### config.mk
export PLATFORM = ihp-sg13g2
export DESIGN_NAME = pb_tile_lookup
export DESIGN_NICKNAME = d
export VERILOG_FILES = /design/src/rtl/pb_tile_lookup.sv
export SDC_FILE = /design/constraint.sdc
export NUM_CORES = 2
export LEC_CHECK = 0
export ABC_AREA = 1
export ABC_CLOCK_PERIOD_IN_PS = 4250
export BUFFER_PORTS_ARGS = -buffer_cell sg13g2_buf_2
export CORE_ASPECT_RATIO = 0.8
export CORE_UTILIZATION = 51
export CTS_BUF_LIST = sg13g2_buf_8
export CTS_CLUSTER_SIZE = 7
export DETAILED_ROUTE_END_ITERATION = 8
export PLACE_DENSITY = 0.69
export REMOVE_ABC_BUFFERS = 1
export SLEW_MARGIN = 40
export SYNTH_ARGS = -nofsm -noshare
export SYNTH_HDL_FRONTEND = slang
export SYNTH_SLANG_ARGS = --single-unit
### constraint.sdc
create_clock -name clk_i -period 4.25 [get_ports clk_i]
set_clock_uncertainty 0.05 [all_clocks]
set_input_delay 0.85 -clock clk_i [delete_from_list [all_inputs] [get_ports clk_i]]
set_output_delay 0.85 -clock clk_i [all_outputs]
set_load 0.03 [all_outputs]
### src/rtl/pb_tile_lookup.sv
// pb_tile_lookup: programmable address-range to mesh-tile decoder.
//
// A table of NumRules rules maps address ranges [start, end) onto (x, y)
// tile coordinates. Lookups travel through a two-stage pipeline: stage 1
// holds the address and compares it against every rule, and the output
// stage registers the winning (lowest-index) rule. A registered bitmap
// reports which tiles are targeted by at least one valid rule.
//
// Ports:
//   clk_i, rst_ni             clock, asynchronous active-low reset
//   cfg_req_i / cfg_gnt_o     rule write request / accepted this cycle
//   cfg_idx_i                 rule index to write
//   cfg_valid_i, cfg_start_i, cfg_end_i, cfg_x_i, cfg_y_i   rule contents
//   in_valid_i / in_ready_o   lookup request handshake
//   in_addr_i                 address to decode
//   out_valid_o / out_ready_i lookup result handshake
//   out_hit_o, out_x_o, out_y_o, out_rule_o   result (all zero on a miss)
//   tile_present_o            tile presence bitmap, bit x*MeshY+y
//   stat_hit_o, stat_miss_o   delivered hit/miss counters, saturating
//                             (only with PB_TILE_LOOKUP_STATS_EN defined)
//
// Build option: define PB_TILE_LOOKUP_STATS_EN to add the statistics ports.
module pb_tile_lookup #(
    parameter int MeshX     = 4,
    parameter int MeshY     = 4,
    parameter int NumRules  = 16,
    parameter int AddrWidth = 48,
    localparam int XW = (MeshX > 1) ? $clog2(MeshX) : 1,
    localparam int YW = (MeshY > 1) ? $clog2(MeshY) : 1,
    localparam int IW = (NumRules > 1) ? $clog2(NumRules) : 1
) (
    input  logic                   clk_i,
    input  logic                   rst_ni,
    input  logic                   cfg_req_i,
    output logic                   cfg_gnt_o,
    input  logic [IW-1:0]          cfg_idx_i,
    input  logic                   cfg_valid_i,
    input  logic [AddrWidth-1:0]   cfg_start_i,
    input  logic [AddrWidth-1:0]   cfg_end_i,
    input  logic [XW-1:0]          cfg_x_i,
    input  logic [YW-1:0]          cfg_y_i,
    input  logic                   in_valid_i,
    output logic                   in_ready_o,
    input  logic [AddrWidth-1:0]   in_addr_i,
    output logic                   out_valid_o,
    input  logic                   out_ready_i,
    output logic                   out_hit_o,
    output logic [XW-1:0]          out_x_o,
    output logic [YW-1:0]          out_y_o,
    output logic [IW-1:0]          out_rule_o,
    output logic [MeshX*MeshY-1:0] tile_present_o
`ifdef PB_TILE_LOOKUP_STATS_EN
    ,
    output logic [31:0]            stat_hit_o,
    output logic [31:0]            stat_miss_o
`endif
);

    localparam logic [XW:0] MeshXL = MeshX[XW:0];
    localparam logic [YW:0] MeshYL = MeshY[YW:0];

    // Rule table
    logic [NumRules-1:0]  rule_valid;
    logic [AddrWidth-1:0] rule_start [NumRules];
    logic [AddrWidth-1:0] rule_end   [NumRules];
    logic [XW-1:0]        rule_x     [NumRules];
    logic [YW-1:0]        rule_y     [NumRules];

    // Pipeline state
    logic                 s1_valid;
    logic [AddrWidth-1:0] s1_addr;
    logic                 out_advance;
    logic                 accept;
    logic                 coord_ok;

    logic [NumRules-1:0]  rule_hit;
    logic                 hit_any;
    logic                 found;
    logic [IW-1:0]        hit_idx;

    logic [MeshX*MeshY-1:0] present_next;

    // Handshakes. Writes are only granted with stage 1 empty, so the rule
    // table never changes underneath an address being compared.
    assign out_advance = !out_valid_o || out_ready_i;
    assign cfg_gnt_o   = rst_ni && cfg_req_i && !s1_valid;
    assign in_ready_o  = (!s1_valid || out_advance) && !cfg_gnt_o;
    assign accept      = in_valid_i && in_ready_o;

    // Out-of-mesh coordinates are stored but the rule is forced invalid.
    assign coord_ok = ({1'b0, cfg_x_i} < MeshXL) && ({1'b0, cfg_y_i} < MeshYL);

    always_ff @(posedge clk_i or negedge rst_ni) begin
        if (!rst_ni) begin
            rule_valid <= '0;
            for (int unsigned i = 0; i < NumRules; i++) begin
                rule_start[i] <= '0;
                rule_end[i]   <= '0;
                rule_x[i]     <= '0;
                rule_y[i]     <= '0;
            end
        end else if (cfg_gnt_o) begin
            rule_valid[cfg_idx_i] <= cfg_valid_i && coord_ok;
            rule_start[cfg_idx_i] <= cfg_start_i;
            rule_end[cfg_idx_i]   <= cfg_end_i;
            rule_x[cfg_idx_i]     <= cfg_x_i;
            rule_y[cfg_idx_i]     <= cfg_y_i;
        end
    end

    // Stage 1: address register
    always_ff @(posedge clk_i or negedge rst_ni) begin
        if (!rst_ni) begin
            s1_valid <= 1'b0;
            s1_addr  <= '0;
        end else if (accept) begin
            s1_valid <= 1'b1;
            s1_addr  <= in_addr_i;
        end else if (out_advance) begin
            s1_valid <= 1'b0;
        end
    end

    // Range compare; start >= end can never satisfy both bounds.
    for (genvar gi = 0; gi < NumRules; gi++) begin : g_rule
        assign rule_hit[gi] = rule_valid[gi] &&
                              (s1_addr >= rule_start[gi]) &&
                              (s1_addr <  rule_end[gi]);
    end

    // Lowest matching index wins.
    always_comb begin
        found   = 1'b0;
        hit_idx = '0;
        for (int unsigned i = 0; i < NumRules; i++) begin
            if (rule_hit[i] && !found) begin
                found   = 1'b1;
                hit_idx = IW'(i);
            end
        end
        hit_any = found;
    end

    // Output stage
    always_ff @(posedge clk_i or negedge rst_ni) begin
        if (!rst_ni) begin
            out_valid_o <= 1'b0;
            out_hit_o   <= 1'b0;
            out_x_o     <= '0;
            out_y_o     <= '0;
            out_rule_o  <= '0;
        end else if (out_advance) begin
            out_valid_o <= s1_valid;
            out_hit_o   <= s1_valid && hit_any;
            out_x_o     <= (s1_valid && hit_any) ? rule_x[hit_idx] : '0;
            out_y_o     <= (s1_valid && hit_any) ? rule_y[hit_idx] : '0;
            out_rule_o  <= (s1_valid && hit_any) ? hit_idx : '0;
        end
    end

    // Presence bitmap, rebuilt from the table and registered.
    for (genvar gx = 0; gx < MeshX; gx++) begin : g_px
        for (genvar gy = 0; gy < MeshY; gy++) begin : g_py
            logic [NumRules-1:0] tile_match;
            for (genvar gr = 0; gr < NumRules; gr++) begin : g_pr
                assign tile_match[gr] = rule_valid[gr] &&
                                        (rule_x[gr] == XW'(gx)) &&
                                        (rule_y[gr] == YW'(gy));
            end
            assign present_next[gx*MeshY+gy] = |tile_match;
        end
    end

    always_ff @(posedge clk_i or negedge rst_ni) begin
        if (!rst_ni) begin
            tile_present_o <= '0;
        end else begin
            tile_present_o <= present_next;
        end
    end

`ifdef PB_TILE_LOOKUP_STATS_EN
    always_ff @(posedge clk_i or negedge rst_ni) begin
        if (!rst_ni) begin
            stat_hit_o  <= '0;
            stat_miss_o <= '0;
        end else if (out_valid_o && out_ready_i) begin
            if (out_hit_o) begin
                if (stat_hit_o != '1) stat_hit_o <= stat_hit_o + 32'd1;
            end else begin
                if (stat_miss_o != '1) stat_miss_o <= stat_miss_o + 32'd1;
            end
        end
    end
`endif

endmodule

==> metrics.md <==
| Metric | Value |
|---|---|
| Final nets | `14,217` |
| Status | `complete, but fails checks` |
| Measured slew at the worst slew-check pin | `0.949 ns` |
| Max-fanout violation count | `1` |
| Hold Startpoint | `out_rule_o[2]` |
| DP HPWL | `377 mm` |
| Netlist cell types | `45` |
| Crit start category | `register` |
| Vias in the first global route | `91,150` |
| Register area share after synthesis | `0.457` |
| Period utilisation layout | `0.940` |
| H-tree levels | `6` |
| Worst-path fanout max | `8` |
| I/O pin total | `186` |
| Crit path kind | `register to register` |
| Num rows | `140` |
| Post-DR vias/cell | `a little under 7` |
| PwrDens | `between 200 and 250 nW/um2` |
| Final core occ | `0.538` |
| Max-cap violation count | `0` |
| Synth area leader | `dfrbpq_1` |
| Mapped Avg Cell Area | `14.0 um2` |
| Hold Path Stages | `2` |
| Leakage | `11,000 nW` |
| Minimum clock period | `4.00 ns` |
| Antenna-violating nets left | `0` |
| Hold-fix buffers, CTS | `0` |
| Initial antenna violation count | `1` |
| Finish-stage setup viols | `0` |
| Max-slew violation count | `0` |
| Number of hold violations in the final report | `0` |
| Crit-path max cell delay | `0.24 ns` |
| Fraction of layout cells with a size suffix above 1 | `0.0730` |
| Die width | `between 700 and 800 um` |
| Hold EP | `out_rule_o[2]` |
| DIE AREA | `between 300,000 and 400,000 um2` |
| Synthesis-to-finish area growth | `4.65%` |
| Routed WL | `roughly 470 mm` |
| Fmax | `250 MHz` |
| Crit path DAT | `around 4.3 ns` |
| Fin Setup TNS | `0 ns` |
| Skew-Pair Late Insertion Delay | `~0.52 ns` |
| Reg2Reg Depth | `35` |
| Top cell type's share of synthesized area | `0.457` |
| R2R Setup Slk | `0.25 ns` |
| Clock Sink Count | `1,691` |
| RR Startpoint | `s1_addr[5]` |
| VDD IR max | `0.0104 V` |
| Chip height | `568 um` |
| Gpl congestion | `0.596` |
| CTS buffer count | `323` |
| Synthesized area | `approximately 180,000 um2` |
| Crit path top cell by count | `nand2_1` |
| Grt total ovfl | `0` |
| Critical Path RT | `approximately 4.6 ns` |
| CTS Root Cell | `buf_8` |
| Post-Synthesis Cells | `between 10,000 and 15,000` |
| DRT Pass-1 Iters | `5` |
| CTS Buffer Depth | `4` |
| CTS tree | `done` |
| Initial DRC Count | `~6,700` |
| Crit Reg-Reg Endpoint | `out_x_o[0]` |
| Clock Pin Slew Worst Setup and Hold Paths | `roughly 0.030 ns` |
| RSZ-0062 raised after global routing | `false` |
| Worst slew margin | `0.622` |
| Port bufs | `185` |
| Routed vias | `between 90,000 and 100k` |
| Top cells by area, synth | `dfrbpq_1, nand2_1, o21ai_1` |
| Total GRT Usage | `0.146` |
| Final WS setup | `0.254 ns` |
| Pre-CTS setup slack | `-0.170 ns` |
| Violated checks | `fanout limit` |
| Tapcell count | `0` |
| Ant diodes | `0` |
| Post-synthesis register bit count | `between 1,500 and 2,000` |
| DR WL/cell | `33.5 um` |
| Post-route DRC | `0` |
| Ys Warns | `1` |
| Core area | `352,000 um2` |
| Global-route wire length before repair | `687 mm` |
| Largest net degree at the start of global routing | `17` |
| Crit end category | `register` |
| Critical path's slowest cell | `dfrbpq_1` |
| Hold Path Class | `register to register` |
| Initial core utilization | `0.514` |
worst max path at each step:
stage / start / endpoint / slack [ns] / cells past startpoint
floorplan: cfg_req_i / rule_end[0] / -1.48 / 4
global placement: s1_addr[4] / out_y_o[0] / -0.14 / 35
finish: s1_addr[5] / out_x_o[0] / 0.25 / 35
CTS: s1_addr[2] / out_x_o[0] / 0.06 / 39
detailed placement: s1_addr[4] / out_y_o[0] / -0.17 / 35
global route: s1_addr[0] / out_x_o[1] / 0.001 / 37
worst max-delay path: cells and delay by family (launching register included):
| kind | cells | cell delay [ns] |
|---|---|---|
| compound gates | 1 | 0.08 |
| buf+inv | 5 | 0.98 |
| flops | 1 | 0.24 |
| simple gates | 29 | 2.53 |
cell families (layout without fill, tap and decap cells):
| logic type | Yosys count | after routing | share of synthesized area |
|---|---|---|---|
| AOI/OAI and AO/OA | 3113 | 3113 | 0.165 |
| xor gates and xnor gates | 46 | 46 | 0.00369 |
| buffers and inverters | 2562 | 3687 | 0.122 |
| DFF | 1691 | 1691 | 0.457 |
| muxes | 1 | 1 | 0.000100 |
| and+or+nand+nor | 5535 | 5535 | 0.252 |
synthesized netlist by cell type (all sizes together):
library cell  instances
mux2                  1
xnor2                32
nor3                245
and4                 19
and2                 69
dfrbpq             1691
or2                   4
nor4                159
buf                1013
xor2                 14
a21o                 16
a221oi               86
or4                  17
a21oi               393
nand3               285
nand3b               91
and3                 44
o21ai              1988
inv                1549
a22oi               630
or3                   2
nor2                904
nor2b               181
nand2b              230
nand2              3123
nand4               162
stage by stage:
step | total power (W) | hold slack (ns) | area (um2) | cells
after floorplan | 0.0314 | 0.218 | 168000 | 11935
after global placement | 0.0343 | 0.227 | 182000 | 13732
after detailed placement | 0.0347 | 0.231 | 182000 | 13733
after CTS | 0.0448 | 0.240 | 190000 | 14072
after global routing | 0.0467 | 0.247 | 190000 | 14073
final | 0.0452 | 0.238 | 190000 | 14073
routing by layer:
layer / wire length, um / vias up / track usage
Metal1: - / 45918 / -
Metal2: 203000 / 44697 / 0.309
Metal3: 235000 / 4146 / 0.267
Metal4: 28600 / 203 / 0.00853
Metal5: 4120 / - / 0.00303
layout by cell type, fill, tap and decap left out, types with 69 or more instances in the layout:
master,n
a22oi_1,630
nor4_1,135
and2_1,69
nand3b_1,91
buf_1,1504
nand4_1,162
nand2_1,2876
buf_2,267
a221oi_1,86
nor2_1,878
buf_8,340
a21oi_1,381
nor3_1,229
inv_1,1503
nand3_1,285
nor2b_1,175
nand2_2,247
nand2b_1,219
o21ai_1,1988
dfrbpq_1,1690
where the power goes:
part | switching (W) | internal [W] | total [W]
Sequential | 0.00142 | 0.0250 | 0.0264
Combinational | 0.00559 | 0.00278 | 0.00837
Clock | 0.00450 | 0.00584 | 0.0104
registers in the layout (all words and copies together) (netlist names):
name / flops
out_y_o: 2
s1_addr: 48
tile_present_o: 16
s1_valid: 1
rule_y: 32
out_hit_o: 1
rule_valid: 16
out_valid_o: 1
out_rule_o: 4
rule_start: 768
rule_x: 32
out_x_o: 2
rule_end: 768
final cells by class:
class	instances	area [um2]
clock buffer	337	7950
clock inverter	2	12.7
fill	20007	163000
inverter	1549	8720
multi-input combinational	8695	76300
sequential	1691	82800
timing repair buffer	1799	13800
repair_timing:
item / 4_1_cts / 5_1_grt
setup endpoints to repair: 4 / 4
setup buffers: 0 / 1
resized for setup: 2 / 16
Note: power is estimated with default switching activity, not from simulation.
